Note: the PDK is modified. The flow below ran on ASAP7 with modified .lib files, in which the cells' delays, pin capacitances and power were randomly rescaled. The results are therefore not those of the original ASAP7. The other PDK files (.lef, .gds, wire RC) are unchanged.

--- config.mk ---
export PLATFORM = asap7
export DESIGN_NAME = truth_table_sweeper
export DESIGN_NICKNAME = d
export VERILOG_FILES = /design/src/rtl/truth_table_sweeper.sv
export SDC_FILE = /design/constraint.sdc
export NUM_CORES = 1
export LEC_CHECK = 0
export BUFFER_PORTS_ARGS = -buffer_cell BUFx4_ASAP7_75t_R
export CAP_MARGIN = 20
export CORE_AREA = 1.5 1.5 14.1 14.3
export CORNER = TC
export DETAILED_ROUTE_END_ITERATION = 8
export DIE_AREA = 0 0 15.6 15.8
export PLACE_DENSITY = 0.57
export REMOVE_ABC_BUFFERS = 1
export SKIP_CTS_REPAIR_TIMING = 1
export SLEW_MARGIN = 20
export SYNTH_ARGS = -nofsm -noshare
export SYNTH_HDL_FRONTEND = slang
export SYNTH_SLANG_ARGS = --single-unit
export TC_NLDM_LIB_FILES = /design/modified/asap7sc7p5t_AO_RVT_TT_nldm_211120.lib /design/modified/asap7sc7p5t_INVBUF_RVT_TT_nldm_220122.lib /design/modified/asap7sc7p5t_OA_RVT_TT_nldm_211120.lib /design/modified/asap7sc7p5t_SIMPLE_RVT_TT_nldm_211120.lib /design/modified/asap7sc7p5t_SEQ_RVT_TT_nldm_220123.lib
--- constraint.sdc ---
# times in ps, capacitances in fF
create_clock -name clk -period 350 [get_ports clk]
set_input_delay 87.5 -clock clk [delete_from_list [all_inputs] [get_ports clk]]
set_output_delay 87.5 -clock clk [all_outputs]
set_load 2 [all_outputs]
--- src/rtl/truth_table_sweeper.sv ---
// truth_table_sweeper: steps a combinational block through every input vector,
// compares each response with an expected truth table and holds the verdict.
module truth_table_sweeper #(
   parameter int N_IN         = 4,
   parameter int SETTLE       = 1,
   parameter int STOP_ON_FAIL = 0
) (
   input  logic                 clk,
   input  logic                 rst,
   input  logic                 start,
   input  logic                 abort,
   input  logic [2**N_IN-1:0]   expected,
   output logic [N_IN-1:0]      dut_in,
   input  logic                 dut_out,
   output logic                 busy,
   output logic                 done,
   output logic                 pass,
   output logic [N_IN:0]        fail_count,
   output logic [N_IN-1:0]      first_fail_idx,
   output logic [2**N_IN-1:0]   captured
);
   localparam int NV = 2**N_IN;
   typedef enum logic [1:0] {IDLE, HOLD, SAMPLE, FINISH} state_t;
   state_t            state_q, state_d;
   logic [N_IN-1:0]   idx_q, idx_d, ff_q, ff_d;
   logic [7:0]        cnt_q, cnt_d;
   logic [NV-1:0]     exp_q, exp_d, cap_q, cap_d;
   logic [N_IN:0]     fc_q, fc_d;
   logic              pass_q, pass_d, mis;
   state_t            vec_entry;
   assign vec_entry = (SETTLE == 0) ? SAMPLE : HOLD;
   assign mis = dut_out != exp_q[idx_q];
   always_comb begin
      state_d = state_q;
      idx_d   = idx_q;
      cnt_d   = cnt_q;
      exp_d   = exp_q;
      cap_d   = cap_q;
      fc_d    = fc_q;
      ff_d    = ff_q;
      pass_d  = pass_q;
      case (state_q)
         IDLE: if (start) begin
            state_d = vec_entry;
            exp_d   = expected;
            cap_d   = '0;
            fc_d    = '0;
            ff_d    = '0;
            pass_d  = 1'b0;
            idx_d   = '0;
            cnt_d   = '0;
         end
         HOLD: if (abort) begin
            state_d = IDLE;
            pass_d  = 1'b0;
         end else if (cnt_q == 8'(SETTLE - 1)) begin
            state_d = SAMPLE;
            cnt_d   = '0;
         end else begin
            cnt_d   = cnt_q + 8'd1;
         end
         SAMPLE: if (abort) begin
            state_d = IDLE;
            pass_d  = 1'b0;
         end else begin
            cap_d[idx_q] = dut_out;
            fc_d = fc_q + {{N_IN{1'b0}}, mis};
            ff_d = (mis && fc_q == '0) ? idx_q : ff_q;
            // Verdict is registered on the way into FINISH so it is valid alongside done.
            if ((&idx_q) || (STOP_ON_FAIL != 0 && mis)) begin
               state_d = FINISH;
               pass_d  = (fc_q == '0) && !mis;
            end else begin
               state_d = vec_entry;
               idx_d   = idx_q + 1'b1;
            end
         end
         default: state_d = IDLE;
      endcase
   end
   always_ff @(posedge clk) begin
      if (rst) begin
         state_q <= IDLE;
         idx_q   <= '0;
         cnt_q   <= '0;
         exp_q   <= '0;
         cap_q   <= '0;
         fc_q    <= '0;
         ff_q    <= '0;
         pass_q  <= 1'b0;
      end else begin
         state_q <= state_d;
         idx_q   <= idx_d;
         cnt_q   <= cnt_d;
         exp_q   <= exp_d;
         cap_q   <= cap_d;
         fc_q    <= fc_d;
         ff_q    <= ff_d;
         pass_q  <= pass_d;
      end
   end
   assign busy           = state_q == HOLD || state_q == SAMPLE;
   assign done           = state_q == FINISH;
   assign dut_in         = busy ? idx_q : '0;
   assign pass           = pass_q;
   assign fail_count     = fc_q;
   assign first_fail_idx = ff_q;
   assign captured       = cap_q;
endmodule

--- asap7_excerpts/config.mk ---
# Some lines of asap7/config.mk
# The design's config.mk overrides what is set with ?=.
export DONT_USE_CELLS          = *x1p*_ASAP7* *xp*_ASAP7*
export DONT_USE_CELLS          += SDF* ICG*
export IO_PLACER_H             ?= M4
export IO_PLACER_V             ?= M5
export MIN_ROUTING_LAYER       ?= M2
export MIN_CLK_ROUTING_LAYER   ?= M4
export MAX_ROUTING_LAYER       ?= M7
--- asap7_excerpts/tech.lef ---
# Some lines of asap7/lef/asap7_tech_1x_201209.lef
LAYER M2
  TYPE ROUTING ;
  DIRECTION HORIZONTAL ;
  WIDTH 0.018 ;
  PITCH 0.045 0.036 ;
END M2
LAYER M3
  TYPE ROUTING ;
  DIRECTION VERTICAL ;
  PITCH 0.036 ;
  WIDTH 0.018 ;
END M3
LAYER M4
  TYPE ROUTING ;
  DIRECTION HORIZONTAL ;
  PITCH 0.048 ;
  WIDTH 0.024 ;
END M4
LAYER M5
  TYPE ROUTING ;
  DIRECTION VERTICAL ;
  PITCH 0.048 ;
  WIDTH 0.024 ;
END M5
LAYER M6
  TYPE ROUTING ;
  DIRECTION HORIZONTAL ;
  PITCH 0.064 ;
  WIDTH 0.032 ;
END M6
LAYER M7
  TYPE ROUTING ;
  DIRECTION VERTICAL ;
  PITCH 0.064 ;
  WIDTH 0.032 ;
  TYPE ROUTING ;
  DIRECTION VERTICAL ;
END M7
# Some lines of asap7/lef/asap7sc7p5t_28_R_1x_220121a.lef
SITE asap7sc7p5t
  CLASS CORE ;
  SIZE 0.054 BY 0.270 ;
END asap7sc7p5t
--- asap7_excerpts/setRC.tcl ---
# Some lines of asap7/setRC.tcl
# kohm/um and fF/um, for estimates until the routed wires are extracted.
set_layer_rc -layer M2 -resistance 4.62311E-02 -capacitance 1.84542E-01
set_layer_rc -layer M3 -resistance 3.63251E-02 -capacitance 1.53955E-01
set_layer_rc -layer M4 -resistance 2.03083E-02 -capacitance 1.89434E-01
set_layer_rc -layer M5 -resistance 1.93005E-02 -capacitance 1.71593E-01
set_layer_rc -layer M6 -resistance 1.18619E-02 -capacitance 1.76146E-01
set_layer_rc -layer M7 -resistance 1.25311E-02 -capacitance 1.47030E-01
set_wire_rc -signal -resistance 3.23151E-02 -capacitance 1.73323E-01
set_wire_rc -clock -resistance 5.13971E-02 -capacitance 1.44549E-01
--- asap7_excerpts/modified/cells.lib ---
/* Modified .lib (not the original ASAP7 values) */
/* Excerpt of the modified library that the flow read. Cells: for some kinds of gate, the type with
   the most instances after synthesis of the first run. It also covers part of the worst setup path
   after layout of the first run. Some of that path's arcs have their delay table, with only the
   index points near the path's slews and loads. Further tables are examples, with their first few
   index points only. All files have the units and conditions of the first. Other cells, attributes
   and tables are omitted. */
/* /design/modified/asap7sc7p5t_AO_RVT_TT_nldm_211120.lib (modified) */
library (asap7sc7p5t_AO_RVT_TT_nldm_211120) {
  delay_model : table_lookup;
  capacitive_load_unit (1,ff);
  leakage_power_unit : "1pW";
  time_unit : "1ps";
  voltage_unit : "1V";
  nom_voltage : 0.7;
  lu_table_template (delay_template_7x7_x1) {
    variable_1 : input_net_transition;
    variable_2 : total_output_net_capacitance;
  }
  cell (AO21x1_ASAP7_75t_R) {
    area : 0.08748;
    leakage_power () {
      value : 191.706;
    }
    pin (Y) {
      direction : output;
      function : "(A1 * A2) + (B)";
      timing () {
        related_pin : "A1";
        timing_sense : positive_unate;
        timing_type : combinational;
        cell_rise (delay_template_7x7_x1) {
          index_1 ("5, 10");
          index_2 ("0.72, 1.44, 2.88");
          values ( \
            "14.3042, 17.1118, 22.2134", \
            "15.2547, 18.0609, 23.1578" \
          );
        }
      }
    }
    pin (A1) {
      direction : input;
      capacitance : 0.461501;
      rise_capacitance : 0.461501;
      fall_capacitance : 0.454408;
    }
    pin (A2) {
      direction : input;
      capacitance : 0.473117;
      rise_capacitance : 0.473117;
      fall_capacitance : 0.472776;
    }
    pin (B) {
      direction : input;
      capacitance : 0.473712;
      rise_capacitance : 0.468543;
      fall_capacitance : 0.473712;
    }
  }
}
/* /design/modified/asap7sc7p5t_INVBUF_RVT_TT_nldm_220122.lib (modified) */
library (asap7sc7p5t_INVBUF_RVT_TT_nldm_211120) {
  lu_table_template (delay_template_7x7_x1) {
    variable_1 : input_net_transition;
    variable_2 : total_output_net_capacitance;
  }
  cell (BUFx2_ASAP7_75t_R) {
    area : 0.0729;
    leakage_power () {
      value : 251.024;
    }
    pin (Y) {
      direction : output;
      function : "A";
    }
    pin (A) {
      direction : input;
      capacitance : 0.502222;
      rise_capacitance : 0.502222;
      fall_capacitance : 0.502176;
    }
  }
  cell (BUFx3_ASAP7_75t_R) {
    area : 0.08748;
    pin (Y) {
      direction : output;
      function : "A";
      timing () {
        related_pin : "A";
        timing_sense : positive_unate;
        timing_type : combinational;
        cell_rise (delay_template_7x7_x1) {
          index_1 ("10, 20, 40");
          index_2 ("2.88, 5.76, 11.52");
          values ( \
            "15.9925, 19.4519, 25.9174", \
            "18.6719, 22.108, 28.5042", \
            "23.0166, 26.5102, 32.987" \
          );
        }
      }
    }
    pin (A) {
      direction : input;
      capacitance : 0.591815;
      rise_capacitance : 0.591815;
      fall_capacitance : 0.591792;
    }
  }
  cell (INVx1_ASAP7_75t_R) {
    area : 0.04374;
    leakage_power () {
      value : 101.294;
    }
    pin (Y) {
      direction : output;
      function : "!A";
    }
    pin (A) {
      direction : input;
      capacitance : 0.706718;
      rise_capacitance : 0.706718;
      fall_capacitance : 0.706398;
    }
  }
  cell (INVx4_ASAP7_75t_R) {
    area : 0.08748;
    pin (Y) {
      direction : output;
      function : "!A";
      timing () {
        related_pin : "A";
        timing_sense : negative_unate;
        timing_type : combinational;
        cell_fall (delay_template_7x7_x1) {
          index_1 ("20, 40, 80");
          index_2 ("2.88, 5.76, 11.52");
          values ( \
            "14.7249, 19.8529, 27.7456", \
            "19.2852, 26.4556, 37.0748", \
            "25.1054, 35.0302, 49.7716" \
          );
        }
      }
    }
    pin (A) {
      direction : input;
      capacitance : 2.66355;
      rise_capacitance : 2.66315;
      fall_capacitance : 2.66355;
    }
  }
}
/* /design/modified/asap7sc7p5t_OA_RVT_TT_nldm_211120.lib (modified) */
library (asap7sc7p5t_OA_RVT_TT_nldm_211120) {
  lu_table_template (delay_template_7x7_x1) {
    variable_1 : input_net_transition;
    variable_2 : total_output_net_capacitance;
  }
  power_lut_template (power_template_7x7_x1) {
    variable_1 : input_transition_time;
    variable_2 : total_output_net_capacitance;
  }
  cell (OA211x2_ASAP7_75t_R) {
    area : 0.11664;
    leakage_power () {
      value : 229.747;
    }
    pin (Y) {
      direction : output;
      function : "(A1 * B * C) + (A2 * B * C)";
      timing () {
        related_pin : "A1";
        timing_sense : positive_unate;
        timing_type : combinational;
        cell_rise (delay_template_7x7_x1) {
          index_1 ("5, 10");
          index_2 ("1.44, 2.88");
          values ( \
            "24.2258, 28.0812", \
            "25.5233, 29.3835" \
          );
        }
      }
      internal_power () {
        related_pin : "C";
        when : "(!A1 * A2 * B)";
        rise_power (power_template_7x7_x1) {
          index_1 ("5, 10, 20");
          index_2 ("1.44, 2.88");
          values ( \
            "0.353955, 0.365581", \
            "0.350248, 0.362136", \
            "0.347607, 0.358584" \
          );
        }
      }
    }
    pin (A1) {
      direction : input;
      capacitance : 0.429521;
      rise_capacitance : 0.425148;
      fall_capacitance : 0.429521;
    }
    pin (A2) {
      direction : input;
      capacitance : 0.454879;
      rise_capacitance : 0.454653;
      fall_capacitance : 0.454879;
    }
    pin (B) {
      direction : input;
      capacitance : 0.346555;
      rise_capacitance : 0.346555;
      fall_capacitance : 0.341043;
    }
    pin (C) {
      direction : input;
      capacitance : 0.35592;
      rise_capacitance : 0.35592;
      fall_capacitance : 0.348353;
    }
  }
}
/* /design/modified/asap7sc7p5t_SIMPLE_RVT_TT_nldm_211120.lib (modified) */
library (asap7sc7p5t_SIMPLE_RVT_TT_nldm_211120) {
  lu_table_template (delay_template_7x7_x1) {
    variable_1 : input_net_transition;
    variable_2 : total_output_net_capacitance;
  }
  power_lut_template (power_template_7x7_x1) {
    variable_1 : input_transition_time;
    variable_2 : total_output_net_capacitance;
  }
  cell (AND3x1_ASAP7_75t_R) {
    area : 0.08748;
    leakage_power () {
      value : 163.231;
    }
    pin (Y) {
      direction : output;
      function : "(A * B * C)";
    }
    pin (A) {
      direction : input;
      capacitance : 0.560267;
      rise_capacitance : 0.559647;
      fall_capacitance : 0.560267;
    }
    pin (B) {
      direction : input;
      capacitance : 0.525364;
      rise_capacitance : 0.525364;
      fall_capacitance : 0.514046;
    }
    pin (C) {
      direction : input;
      capacitance : 0.524675;
      rise_capacitance : 0.524675;
      fall_capacitance : 0.512313;
    }
  }
  cell (AND3x2_ASAP7_75t_R) {
    area : 0.10206;
    pin (Y) {
      direction : output;
      function : "(A * B * C)";
      timing () {
        related_pin : "B";
        timing_sense : positive_unate;
        timing_type : combinational;
        cell_fall (delay_template_7x7_x1) {
          index_1 ("5, 10, 20");
          index_2 ("1.44, 2.88");
          values ( \
            "19.4986, 22.8756", \
            "21.6741, 24.9265", \
            "25.795, 29.1446" \
          );
        }
      }
    }
    pin (A) {
      direction : input;
      capacitance : 0.560935;
      rise_capacitance : 0.559708;
      fall_capacitance : 0.560935;
    }
    pin (B) {
      direction : input;
      capacitance : 0.523265;
      rise_capacitance : 0.523265;
      fall_capacitance : 0.512401;
    }
    pin (C) {
      direction : input;
      capacitance : 0.554908;
      rise_capacitance : 0.554908;
      fall_capacitance : 0.543273;
    }
  }
  cell (NAND2x1_ASAP7_75t_R) {
    area : 0.08748;
    leakage_power () {
      value : 165.136;
    }
    pin (Y) {
      direction : output;
      function : "(!A) + (!B)";
      timing () {
        related_pin : "A";
        timing_sense : negative_unate;
        timing_type : combinational;
        cell_rise (delay_template_7x7_x1) {
          index_1 ("5, 10, 20");
          index_2 ("0.72, 1.44");
          values ( \
            "8.40545, 10.8065", \
            "9.79493, 12.2747", \
            "12.7581, 15.1911" \
          );
        }
      }
      internal_power () {
        related_pin : "B";
        rise_power (power_template_7x7_x1) {
          index_1 ("5, 10, 20");
          index_2 ("0.72, 1.44");
          values ( \
            "0.213285, 0.221769", \
            "0.204894, 0.211541", \
            "0.196593, 0.201651" \
          );
        }
      }
    }
    pin (A) {
      direction : input;
      capacitance : 0.871361;
      rise_capacitance : 0.871361;
      fall_capacitance : 0.839494;
    }
    pin (B) {
      direction : input;
      capacitance : 0.871491;
      rise_capacitance : 0.870182;
      fall_capacitance : 0.871491;
    }
  }
  cell (NOR2x1_ASAP7_75t_R) {
    area : 0.08748;
    leakage_power () {
      value : 136.224;
    }
    pin (Y) {
      direction : output;
      function : "(!A * !B)";
      timing () {
        related_pin : "A";
        timing_sense : negative_unate;
        timing_type : combinational;
        cell_rise (delay_template_7x7_x1) {
          index_1 ("5, 10");
          index_2 ("0.72, 1.44, 2.88");
          values ( \
            "14.2441, 18.55, 27.0328", \
            "16.5517, 20.8917, 29.4186" \
          );
        }
      }
    }
    pin (A) {
      direction : input;
      capacitance : 0.911238;
      rise_capacitance : 0.877006;
      fall_capacitance : 0.911238;
    }
    pin (B) {
      direction : input;
      capacitance : 0.925634;
      rise_capacitance : 0.925634;
      fall_capacitance : 0.923386;
    }
  }
  cell (OR3x1_ASAP7_75t_R) {
    area : 0.08748;
    leakage_power () {
      value : 109.653;
    }
    pin (Y) {
      direction : output;
      function : "(A) + (B) + (C)";
      timing () {
        related_pin : "C";
        timing_sense : positive_unate;
        timing_type : combinational;
        cell_fall (delay_template_7x7_x1) {
          index_1 ("10, 20, 40");
          index_2 ("0.72, 1.44, 2.88");
          values ( \
            "35.761, 40.1851, 47.5038", \
            "38.3299, 42.7478, 50.0363", \
            "42.866, 47.3274, 54.6664" \
          );
        }
      }
    }
    pin (A) {
      direction : input;
      capacitance : 0.597424;
      rise_capacitance : 0.597424;
      fall_capacitance : 0.595306;
    }
    pin (B) {
      direction : input;
      capacitance : 0.558593;
      rise_capacitance : 0.54716;
      fall_capacitance : 0.558593;
    }
    pin (C) {
      direction : input;
      capacitance : 0.558881;
      rise_capacitance : 0.546383;
      fall_capacitance : 0.558881;
    }
  }
  cell (OR3x2_ASAP7_75t_R) {
    area : 0.10206;
    pin (Y) {
      direction : output;
      function : "(A) + (B) + (C)";
      timing () {
        related_pin : "B";
        timing_sense : positive_unate;
        timing_type : combinational;
        cell_fall (delay_template_7x7_x1) {
          index_1 ("20, 40");
          index_2 ("1.44, 2.88, 5.76");
          values ( \
            "46.4861, 51.5926, 59.7488", \
            "52.5007, 57.556, 65.7005" \
          );
        }
      }
    }
    pin (A) {
      direction : input;
      capacitance : 0.597375;
      rise_capacitance : 0.597375;
      fall_capacitance : 0.596624;
    }
    pin (B) {
      direction : input;
      capacitance : 0.556623;
      rise_capacitance : 0.545138;
      fall_capacitance : 0.556623;
    }
    pin (C) {
      direction : input;
      capacitance : 0.586275;
      rise_capacitance : 0.574584;
      fall_capacitance : 0.586275;
    }
  }
  cell (OR4x1_ASAP7_75t_R) {
    area : 0.10206;
    pin (Y) {
      direction : output;
      function : "(A) + (B) + (C) + (D)";
      timing () {
        related_pin : "D";
        timing_sense : positive_unate;
        timing_type : combinational;
        cell_fall (delay_template_7x7_x1) {
          index_1 ("5, 10");
          index_2 ("0.72, 1.44");
          values ( \
            "45.109, 50.1161", \
            "46.3521, 51.3436" \
          );
        }
      }
    }
    pin (A) {
      direction : input;
      capacitance : 0.602137;
      rise_capacitance : 0.602137;
      fall_capacitance : 0.598423;
    }
    pin (B) {
      direction : input;
      capacitance : 0.557374;
      rise_capacitance : 0.546485;
      fall_capacitance : 0.557374;
    }
    pin (C) {
      direction : input;
      capacitance : 0.553255;
      rise_capacitance : 0.542399;
      fall_capacitance : 0.553255;
    }
    pin (D) {
      direction : input;
      capacitance : 0.572904;
      rise_capacitance : 0.56034;
      fall_capacitance : 0.572904;
    }
  }
  cell (XOR2x2_ASAP7_75t_R) {
    area : 0.16038;
    leakage_power () {
      value : 524.056;
    }
    pin (Y) {
      direction : output;
      function : "(A * !B) + (!A * B)";
      timing () {
        related_pin : "A";
        timing_sense : positive_unate;
        timing_type : combinational;
        when : "!B";
        cell_rise (delay_template_7x7_x1) {
          index_1 ("5, 10");
          index_2 ("1.44, 2.88");
          values ( \
            "30.4605, 35.6264", \
            "32.0556, 37.218" \
          );
        }
      }
    }
    pin (A) {
      direction : input;
      capacitance : 0.920837;
      rise_capacitance : 0.839147;
      fall_capacitance : 0.920837;
    }
    pin (B) {
      direction : input;
      capacitance : 0.972031;
      rise_capacitance : 0.972031;
      fall_capacitance : 0.964337;
    }
  }
}
/* /design/modified/asap7sc7p5t_SEQ_RVT_TT_nldm_220123.lib (modified) */
library (asap7sc7p5t_SEQ_RVT_TT_nldm_220123) {
  lu_table_template (delay_template_7x7) {
    variable_1 : input_net_transition;
    variable_2 : total_output_net_capacitance;
  }
  power_lut_template (passive_power_template_7x1) {
    variable_1 : input_transition_time;
  }
  cell (DFFHQNx1_ASAP7_75t_R) {
    area : 0.2916;
    leakage_power () {
      value : 392.85;
    }
    pin (QN) {
      direction : output;
      function : "IQN";
      timing () {
        related_pin : "CLK";
        timing_sense : non_unate;
        timing_type : rising_edge;
        cell_rise (delay_template_7x7) {
          index_1 ("10, 20, 40, 80");
          index_2 ("1.44, 2.88, 5.76");
          values ( \
            "57.7689, 66.342, 80.7123", \
            "61.2894, 69.8615, 84.233", \
            "67.1246, 75.7029, 90.0697", \
            "75.1468, 83.7305, 98.102" \
          );
        }
      }
    }
    pin (CLK) {
      direction : input;
      capacitance : 0.469989;
      rise_capacitance : 0.469722;
      fall_capacitance : 0.469989;
      internal_power () {
        when : "(!D * !QN)";
        fall_power (passive_power_template_7x1) {
          index_1 ("5, 10, 20");
          values ( \
            "0.895186, 0.889832, 0.880629" \
          );
        }
      }
    }
    pin (D) {
      direction : input;
      capacitance : 0.553234;
      rise_capacitance : 0.553234;
      fall_capacitance : 0.550149;
    }
    ff (IQN,IQNN) {
      clocked_on : "CLK";
      next_state : "!D";
    }
  }
}
The following results are with the modified .lib, not the original.
* Word level (Yosys, flattened, before mapping) *
Cells that the tools add are included.

operators by class
  equal/unequal tests = 12
  reductions and logical operators = 19
  multiplexer cells = 34
  magnitude comparators = 2
  add/sub/neg operators = 3

operator list
  operator                                                              count
  16-bit two-way mux                                                    2
  16-bit case mux with 2 select lines                                   1
  4-bit two-way mux                                                     6
  8-bit two-way mux                                                     3
  16-bit bitwise mux                                                    1
  4-bit case mux with 2 select lines                                    2
  8-bit case mux with 2 select lines                                    1
  4-bit AND reduction                                                   4
  2-bit != test, second input constant                                  6
  2-bit two-way mux                                                     5
  5-bit two-way mux                                                     2
  5-bit case mux with 2 select lines                                    1
  8-bit by 1-bit adder with 8-bit output, second input constant         1
  8-bit zero test                                                       1
  1-bit two-way mux                                                     6
  3-bit != test, second input constant                                  2
  2-bit case mux with 3 select lines                                    1
  3-bit AND reduction                                                   2
  5-bit by 1-bit adder with 5-bit output                                1
  5-bit zero test                                                       1
  4-bit by 5-bit < comparator with 1-bit output, second input constant  1
  4-bit by 1-bit adder with 4-bit output, second input constant         1
  1-bit binary-select mux with 4-bit select                             1
  1-bit demux with 4-bit select                                         1
  other kinds (12)                                                      17

word-level totals
  output and inout port bits = 32
  register bits = 56
  word-level logic and storage cells = 78
  input bits = 21

* Logic depth before layout (Yosys ltp) *
Gate-level depths: netlist of the first run.

  depth after elaboration = 8
  gate-level depth with buffers = 9
  mapped depth without buffers = 7

* Least setup slack after synthesis of the first run *
Ideal clock, no wire load.

  path kind = input to register
  start point = input port start
  end point = register cnt_q[6]
  slack = -6.8 ps
  data required time = 329.3 ps
  buffers on the path = 0
  data arrival time = 336.0 ps
  stages = 7
  library setup time = 20.7 ps
  cell sequence = AND2x4 OAI21x1 OR4x1 OR3x1 OR2x2 XOR2x2 AND2x2

between the ends
  longest elaborated chain between the ends = 2

ends and longest elaborated chain
  what                           line  text
  from (decl)                    10    input logic start,
  2-bit != test (no line)        --
  3-bit AND reduction (no line)  --
  to (signal assigned)           94    cnt_q <= cnt_d;
  to (decl)                      26    logic [7:0] cnt_q, cnt_d;

Every way passes these cells.
A chain may end at the register's enable or synchronous reset.

* Final worst setup path of the first run *
  start point = register state_q[0]
  end point = register fc_q[4] (netlist: fail_count[4])

between the ends
  longest elaborated chain between the ends = 3
  elaborated cells between the ends (all ways) = 7
  those cells by class = eq/ne: 3; mux: 1; reduce/logical: 3

ends and longest elaborated chain
  what                                                                  line  text
  from (decl)                                                           24    state_t state_q, state_d;
  from (signal assigned)                                                92    state_q <= state_d;
  2-bit == test / 2-bit zero test (equally long branches)               42    case (state_q)
  2-bit != test (no line) / 2-bit nonzero test (equally long branches)  --
  3-bit AND reduction (no line)                                         --
  to (signal assigned)                                                  88    fc_q <= '0;
  to (signal assigned)                                                  97    fc_q <= fc_d;
  to (decl)                                                             28    logic [N_IN:0] fc_q, fc_d;

Several ways; a longest one is shown, not always the timed one.

* Use of the excerpt's cells after synthesis of the first run *
instances and area
  cell type                      count  total area (um2)
  DFFHQNx1                       56     16.330
  INVx1                          50     2.187
  NAND2x1                        35     3.062
  BUFx2                          34     2.479
  OA211x2                        31     3.616
  AND3x1                         22     1.925
  OR3x1                          21     1.837
  AO21x1                         18     1.575
  NOR2x1                         18     1.575
  OR4x1                          5      0.510
  AND3x2                         2      0.204
  XOR2x2                         1      0.160
  OR3x2                          1      0.102
  INVx4                          1      0.087
  types not in the excerpt (20)  86     9.652
  all cells                      381    45.300

* Slew, load and delay along the final worst setup path of the first run *
Loads are pin plus wire capacitance. Wire resistance can move a delay away from a plain table lookup.

start of the path
  path kind = register to register
  clock arrival at the launching flip-flop = 47.7 ps

arcs
  cell type  timing arc  edge in and out  input wire delay (ps)  input transition (ps)  load capacitance (fF)  arc delay (ps)  output arrival (ps)
  DFFHQNx1   CLK to QN   rise to rise     0.0                    24.2                   2.13                   66.5            114.3
  BUFx3      A to Y      rise to rise     0.2                    33.6                   8.49                   27.4            141.9
  INVx4      A to Y      rise to fall     1.7                    25.9                   4.43                   18.9            162.5
  OR3x2      B to Y      fall to fall     0.3                    22.1                   1.77                   48.2            211.0
  AND2x4     A to Y      fall to fall     0.1                    19.2                   2.11                   27.1            238.2
  OR4x1      D to Y      fall to fall     0.3                    9.9                    0.81                   46.9            285.4
  OR3x1      C to Y      fall to fall     0.1                    18.2                   1.50                   42.5            327.9
  OR3x1      C to Y      fall to fall     0.2                    21.5                   0.65                   38.2            366.3
  AND3x2     B to Y      fall to fall     0.0                    14.9                   0.61                   21.8            388.2

at the end point
  data arrival time = 388.2 ps
  data required time = 396.0 ps
  slack = 7.8 ps

The following results are with the modified .lib, not the original.
==> results of run 1 <==
-- Yosys cell counts (4+ instances only) --
master / instances / area [um^2]
DFFHQNx1: 56 / 16.3
AOI21x1: 7 / 0.816
OA21x2: 15 / 1.53
OA211x2: 31 / 3.62
OA33x2: 4 / 0.583
AND2x2: 10 / 0.875
NAND2x1: 35 / 3.06
AOI211x1: 4 / 0.700
BUFx2: 34 / 2.48
OAI21x1: 8 / 0.933
INVx1: 50 / 2.19
NOR2x1: 18 / 1.57
OR4x1: 5 / 0.510
OR3x1: 21 / 1.84
OR2x2: 18 / 1.57
AND3x1: 22 / 1.92
AO21x1: 18 / 1.57
-- cell families after synthesis --
logic type	synth area share, %
compound gates	22.7
xor+xnor	0.354
buf+inv	12.1
flops	36.0
simple gates	28.8
-- worst paths after layout --
kind / start / to / depth (start not counted)
worst max-delay path: state_q[0] / fail_count[4] / 8
worst max register to register: state_q[0] / fail_count[4] / 8
worst min register to register: fail_count[3] / fail_count[3] / 1
worst min-delay path: rst / captured[11] / 2
-- metal layers --
layer	track usage, %	vias up	wire length, um
M5	1.58	0	41
M7	0	-	0
M1	-	1380	-
M3	9.72	142	467
M6	0	0	0
M2	11.4	1850	432
M4	1.52	32	72
-- power by group through the flow --
stage          Combinational (mW)  Clock (mW)  Sequential [mW]
2_1_floorplan              0.0452           0            0.321
3_3_place_gp               0.0770           0            0.321
3_5_place_dp               0.0771           0            0.321
4_1_cts                    0.0775       0.134            0.308
5_1_grt                    0.0833       0.138            0.308
6_report                   0.0800       0.131            0.308
-- state kept, by name, indices dropped and copies added, names as in the netlist --
| signal | flops |
|---|---|
| pass | 1 |
| cnt_q | 8 |
| first_fail_idx | 4 |
| fail_count | 5 |
| idx_q | 4 |
| state_q | 2 |
| captured | 16 |
| exp_q | 16 |
-- area by class of cell --
type / count / share of cell area (%)
clock buffers: 6 / 1.16
clock inverters: 2 / 0.297
inverters: 52 / 4.37
multi-input cells: 235 / 43.8
flip-flops and latches: 56 / 30.2
well taps: 92 / 4.96
repair buffers: 85 / 15.3
==> flow_summary.ini, run 1 <==
[final_layout]
most-common-layout-cells = BUFx4, DFFHQNx1, INVx1, NAND2x1, BUFx3
nets = 456
fin_util_pct = 34.6
fillers = 810
synthToLayoutAreaGrowth_pct = 19.4
regArea_um2 = 16.3
drive_above_1_share_pct = 42.4
multi_input_area_um2 = 23.7
layout_commonest_cell = BUFx4
final-instance-count-excl-fill = 528
design_area_um2 = 54.1
antenna_cells = 0

[placement]
io_buffers = 52
placed_cells = 515
dp_slack_ps = -19.3
gp_congestion = 0.515
hpwlAfterDp_um = 745
placed_area_um2 = 52.6

[outcome]
status = finished, final reports clean

[grt]
overflow = 0
grtUsageTotal_pct = 4.99
grt_max_degree = 31
grt_pass1_wl_um = 1590
first_global_vias = 3273

[die]
die_height_um = 15.8
io_pins = 53
coreArea_um2 = 156
die_area_um2 = 246
rows = 46
initial_core_util_pct = 29.0
die_x_um = 15.6

[clocking]
cts.sinks = 56
h-tree-depth = 2
clk_latency_ps = 49
cts_buffers = 5
cts_max_path_buffers = 2
cts_root_buf = BUFx4
cts_tree = done
clk_pin_slew_worst_paths_ps = 24

[logic_synthesis]
ys_ff_latch = 56
yosysSeqAreaShare_pct = 36.0
postSynthCellCount = 381
synthesis.area_um2 = 45.3
synthArstFlopShare_pct = 0
ys_warn_count = 1
syn_area_per_cell_um2 = 0.119
synth.distinct_cells = 34
synth_top_flop_cell = DFFHQNx1

[route]
drt_iter0_markers = 70
wl_per_cell_um = 1.92
drt-pass1-iter-count = 2
num_vias = 3404
final_antenna_net_count = 0
postRouteWirelength_um = 1010
vias_per_cell = 6.45
drc = 0

[pwr]
p_seq_share_pct = 59.3
finalPower_mw = 0.519
switching_share_pct = 18.0
p_int_mw = 0.425
p_comb_share_pct = 15.4
power_density_mw_per_mm2 = 9600
p_clk_share_pct = 25.3
ir_worst_vdd_v = 0.00268
leakage_nw = 91.8
power_switching_mw = 0.0937

[setup_path]
worstPathArrival_ps = 388
critical_path_class = reg2reg
critPathTopFamily = simple AND/OR/NAND/NOR gates
r2r_setup_slack_ps = 8
slowest_stage = DFFHQNx1
end_kind = register
startpoint_type = register
path_max_fanout = 8
path_cells = BUFx3 -> INVx4 -> OR3x2 -> AND2x4 -> OR4x1 -> OR3x1 -> OR3x1 -> AND3x2
crit_path_max_incr_delay_ps = 67
worstPathRequired_ps = 396
cp_common_cell = OR3x1
crit_buf_inv = 2

[timing]
tightestPinTransition_ps = 122
hold_slack_ps = 63.8
timing.fmax_mhz = 2920
slew_headroom_pct = 61.9
setup_tns_ps = 0
hold_violations = 0
fin_skew_ps = 4.13
slew_viol_final = 0
min_period_over_period_pct = 97.8
setup_viol = 0
layout_setup_ws_ps = 7.77
rsz0062_at_grt = no
period_needed_ps = 342

[worst_hold_path]
hp-class = in2reg

[job]
maxCapViolations = 0
Note: power is estimated with default switching activity, not from simulation.
==> run 2: changes to the inputs <==
ABC_AREA = 1   (was unset)
CORE_AREA = 1.5 1.5 14.6 14.8   (was 1.5 1.5 14.1 14.3)
DIE_AREA = 0 0 16.1 16.3   (was 0 0 15.6 15.8)
SETUP_SLACK_MARGIN = 5.0   (was unset)
The following results are with the modified .lib, not the original.
==> flow_summary.ini, run 2 <==
[outcome]
status = finished, final reports clean

[pwr]
finalPower_mw = 0.611
ir_worst_vdd_v = 0.00451
leakage_nw = 92.9
power_density_mw_per_mm2 = 10800

[timing]
slew_headroom_pct = 76.6
setup_tns_ps = 0
timing.fmax_mhz = 2990
period_needed_ps = 335
fin_skew_ps = 3.70
rsz0062_at_grt = yes
layout_setup_ws_ps = 15.4
tightestPinTransition_ps = 74.9
setup_viol = 0
slew_viol_final = 0
hold_slack_ps = 52.9
min_period_over_period_pct = 95.6
hold_violations = 0

[worst_hold_path]
worstHoldPathCells = 2
hp-class = in2reg
hold_path_end = captured[2]
min-delay-start = rst

[final_layout]
drive_above_1_share_pct = 35.5
synthToLayoutAreaGrowth_pct = 16.0
antenna_cells = 0
nets = 485
layout_commonest_cell = INVx1
most-common-layout-cells = INVx1, BUFx4, DFFHQNx1, NAND2x1, OA21x2

[route]
drt_iter0_markers = 73
wl_per_cell_um = 1.77
vias_per_cell = 6.15
postRouteWirelength_um = 994
num_vias = 3448
final_antenna_net_count = 0
drt-pass1-iter-count = 2
drc = 0

[grt]
grt_pass1_wl_um = 1610
first_global_vias = 3251
grtUsageTotal_pct = 4.71
grt_max_degree = 33
overflow = 0

[job]
maxCapViolations = 0

[logic_synthesis]
synth_top_flop_cell = DFFHQNx1
synth.area.top_cells = DFFHQNx1, NAND2x1, OA21x2, AOI21x1, INVx1
synth.most_common_cell = INVx1
postSynthCellCount = 421
yosysTopAreaCellShare_pct = 33.5
synthArstFlopShare_pct = 0
yosysSeqAreaShare_pct = 33.5
ys_ff_latch = 56
ys_top_cells_by_count = INVx1, DFFHQNx1, NAND2x1, OA21x2, AOI21x1
ys_warn_count = 1
synth.distinct_cells = 32
syn_area_per_cell_um2 = 0.116
synth_top_cell_by_area = DFFHQNx1
synthesis.area_um2 = 48.8

[die]
initial_core_util_pct = 28.8
die_area_um2 = 262
coreArea_um2 = 169
die_height_um = 16.3
rows = 48
die_x_um = 16.1
io_pins = 53

[setup_path]
reg2reg_from = state_q[1]
path_cells = INVx2 -> NAND2x1 -> NAND2x1 -> AND2x2 -> BUFx4
slowest_stage = DFFHQNx1
r2r_setup_slack_ps = 23
startpoint_type = register
path_max_fanout = 5
cp_common_cell = NAND2x1
end_kind = output port
critPathTopFamily = flip-flops
crit_path_max_incr_delay_ps = 76
critical_path_class = reg2out
timing.rr.end = captured[6]
reg2reg_depth = 8
crit_buf_inv = 2
path_depth = 5
worstPathArrival_ps = 247
worstPathRequired_ps = 263

[clocking]
cts.sinks = 56
cts_max_path_buffers = 2
cts_buffers = 5
clk_latency_ps = 50
clk_pin_slew_worst_paths_ps = 26
h-tree-depth = 2
cts_tree = done
cts_root_buf = BUFx4

[placement]
io_buffers = 52
hpwlAfterDp_um = 782
dp_slack_ps = 11.2
gp_congestion = 0.526
run 2: power breakdown:
part           total, mW  switching [mW]  leakage (nW)  internal [mW]
logic              0.107          0.0439          68.8         0.0633
clock network      0.190          0.0627          2.79          0.128
registers          0.314         0.00435          21.3          0.309
total              0.611           0.111          92.9          0.500
run 2: metal layers:
metal,up-vias,wire length (um),share of wire [%],global-route usage (%)
M7,-,0,0,0
M6,0,0,0,0
M5,0,32,3.2,1.07
M4,32,64,6.4,1.87
M3,129,458,46,9.01
M2,1868,439,44,10.9
M1,1419,-,-,-
run 2: layout make-up:
class / instances / area (um^2)
Clock buffer: 8 / 1.14
Fill cell: 812 / 113
Inverter: 96 / 4.80
Multi-Input combinational cell: 238 / 24.8
Sequential cell: 56 / 16.3
Tap cell: 96 / 2.80
Timing Repair Buffer: 67 / 6.74
run 2: kinds of logic after synthesis:
kind of cell	count (synthesis)	share of synthesized area, %
AND/OR/NAND/NOR	116	23.4
buffers and inverters	127	15.7
AO/OA/AOI/OAI	122	27.4
flip-flops	56	33.5
run 2: per-stage QoR:
| stage | cells | util [%] | area (um^2) |
|---|---|---|---|
| 3_5_place_dp | 552 | 32.7 | 55.3 |
| 6_report | 561 | 33.4 | 56.6 |
| 2_1_floorplan | 390 | - | 45.9 |
| 5_1_grt | 561 | 33.4 | 56.6 |
| 4_1_cts | 560 | 33.3 | 56.5 |
| 3_3_place_gp | 552 | 32.7 | 55.3 |
run 2: worst max path at each step:
stage | start | end | slack, ps
after floorplan | start | cnt_q[7] | -155
after CTS | state_q[1] | dut_in[1] | 11
after global placement | start | captured[6] | 16
final | state_q[1] | dut_in[1] | 15
after global routing | state_q[1] | dut_in[1] | 4
after detailed placement | start | captured[6] | 11
run 2: worst register-to-register path, stage by stage (launching register included):
cell and delay [ps]:
DFFHQNx1 77, INVx2 22, BUFx3 18, OR3x1 39
BUFx6f 24, NAND2x2 27, INVx3 40, OR3x1 46
OA211x2 30
==> run 3: changes to the inputs <==
ABC_AREA = unset   (was 1)
CORE_AREA = 1.5 1.5 14.1 14.3   (was 1.5 1.5 14.6 14.8)
DIE_AREA = 0 0 15.6 15.8   (was 0 0 16.1 16.3)
The following results are with the modified .lib, not the original.
==> flow_summary.ini, run 3 (synthesized netlist as in run 1, its figures left out) <==
[final_layout]
drive_above_1_share_pct = 43.2
most-common-layout-cells = DFFHQNx1, BUFx4, INVx1, BUFx3, NAND2x1
nets = 458
synthToLayoutAreaGrowth_pct = 20.1
design_area_um2 = 54.4
antenna_cells = 0
fillers = 807

[route]
drt-pass1-iter-count = 4
num_vias = 3378
vias_per_cell = 6.37
drc = 0
postRouteWirelength_um = 1010
drt_iter0_markers = 79
final_antenna_net_count = 0
wl_per_cell_um = 1.91

[timing]
slew_viol_final = 0
setup_tns_ps = 0
slew_headroom_pct = 61.4
tightestPinTransition_ps = 124
setup_viol = 0
period_needed_ps = 342
hold_violations = 0
rsz0062_at_grt = yes
layout_setup_ws_ps = 8.12
timing.fmax_mhz = 2920
min_period_over_period_pct = 97.7
fin_skew_ps = 4.18

[setup_path]
startpoint_type = register
path_max_fanout = 8
end_kind = register
worstPathRequired_ps = 397
critical_path_class = reg2reg
worstPathArrival_ps = 389

[grt]
grtUsageTotal_pct = 4.99
grt_pass1_wl_um = 1590
overflow = 0
first_global_vias = 3273
grt_max_degree = 31

[job]
maxCapViolations = 0

[placement]
io_buffers = 52
hpwlAfterDp_um = 745
placed_area_um2 = 52.6
dp_slack_ps = -19.3
gp_congestion = 0.515

[die]
die_height_um = 15.8
initial_core_util_pct = 29.0
io_pins = 53
rows = 46
die_area_um2 = 246
coreArea_um2 = 156
die_x_um = 15.6

[clocking]
cts_max_path_buffers = 2
cts.sinks = 56
h-tree-depth = 2
cts_root_buf = BUFx4
cts_buffers = 5
clk_latency_ps = 49
cts_tree = done
clk_pin_slew_worst_paths_ps = 24

[pwr]
leakage_nw = 92.8
ir_worst_vdd_v = 0.00268
power_density_mw_per_mm2 = 9560

[worst_hold_path]
hp-class = in2reg

[outcome]
status = finished, final reports clean
-- run 3: path summary, 6_finish.rpt --
path                            slack, ps            end           from  cells past startpoint
worst max-delay path                    8  fail_count[4]     state_q[0]                      8
worst min-delay path                   63   captured[11]            rst                      2
worst max register to register          8  fail_count[4]     state_q[0]                      8
worst min register to register         66  fail_count[3]  fail_count[3]                      1
-- run 3: critical path, cell delays in order (launching register included) --
cell,delay [ps]
DFFHQNx1,67
BUFx3,27
INVx4,19
OR3x2,48
AND2x4,27
OR4x1,47
OR3x1,43
OR3x1,39
AND3x2,22
-- run 3: metal layers --
layer	track usage, %	vias to the layer above	wire length (um)
M5	1.58	0	41
M2	11.4	1807	430
M4	1.52	32	72
M6	0	0	0
M3	9.72	155	470
M7	0	-	0
M1	-	1384	-
-- run 3: layout make-up --
cell class              count  area [um^2]  share of cell area (%)
clock buffers               6        0.627                    1.15
clock inverters             2        0.160                   0.295
inverters                  52         2.36                    4.34
multi-input cells         235         23.8                    43.7
flip-flops and latches     56         16.3                    30.0
well taps                  92         2.68                    4.93
repair buffers             87         8.44                    15.5
-- run 3: metrics by stage --
stage | util, % | hold WS [ps] | cells | total power, mW
6_report | 34.8 | 63.1 | 530 | 0.520
5_1_grt | 34.8 | 63.2 | 530 | 0.530
4_1_cts | 34.2 | 62.9 | 523 | 0.519
3_5_place_dp | 33.7 | 65.6 | 515 | 0.398
3_3_place_gp | 33.7 | 64.6 | 515 | 0.398
2_1_floorplan | - | 60.1 | 343 | 0.366
-- run 3: power breakdown --
part	leakage [nW]	internal (mW)	switching [mW]
clock	1.70	0.0688	0.0631
combinational	69.9	0.0524	0.0280
sequential	21.2	0.304	0.00331
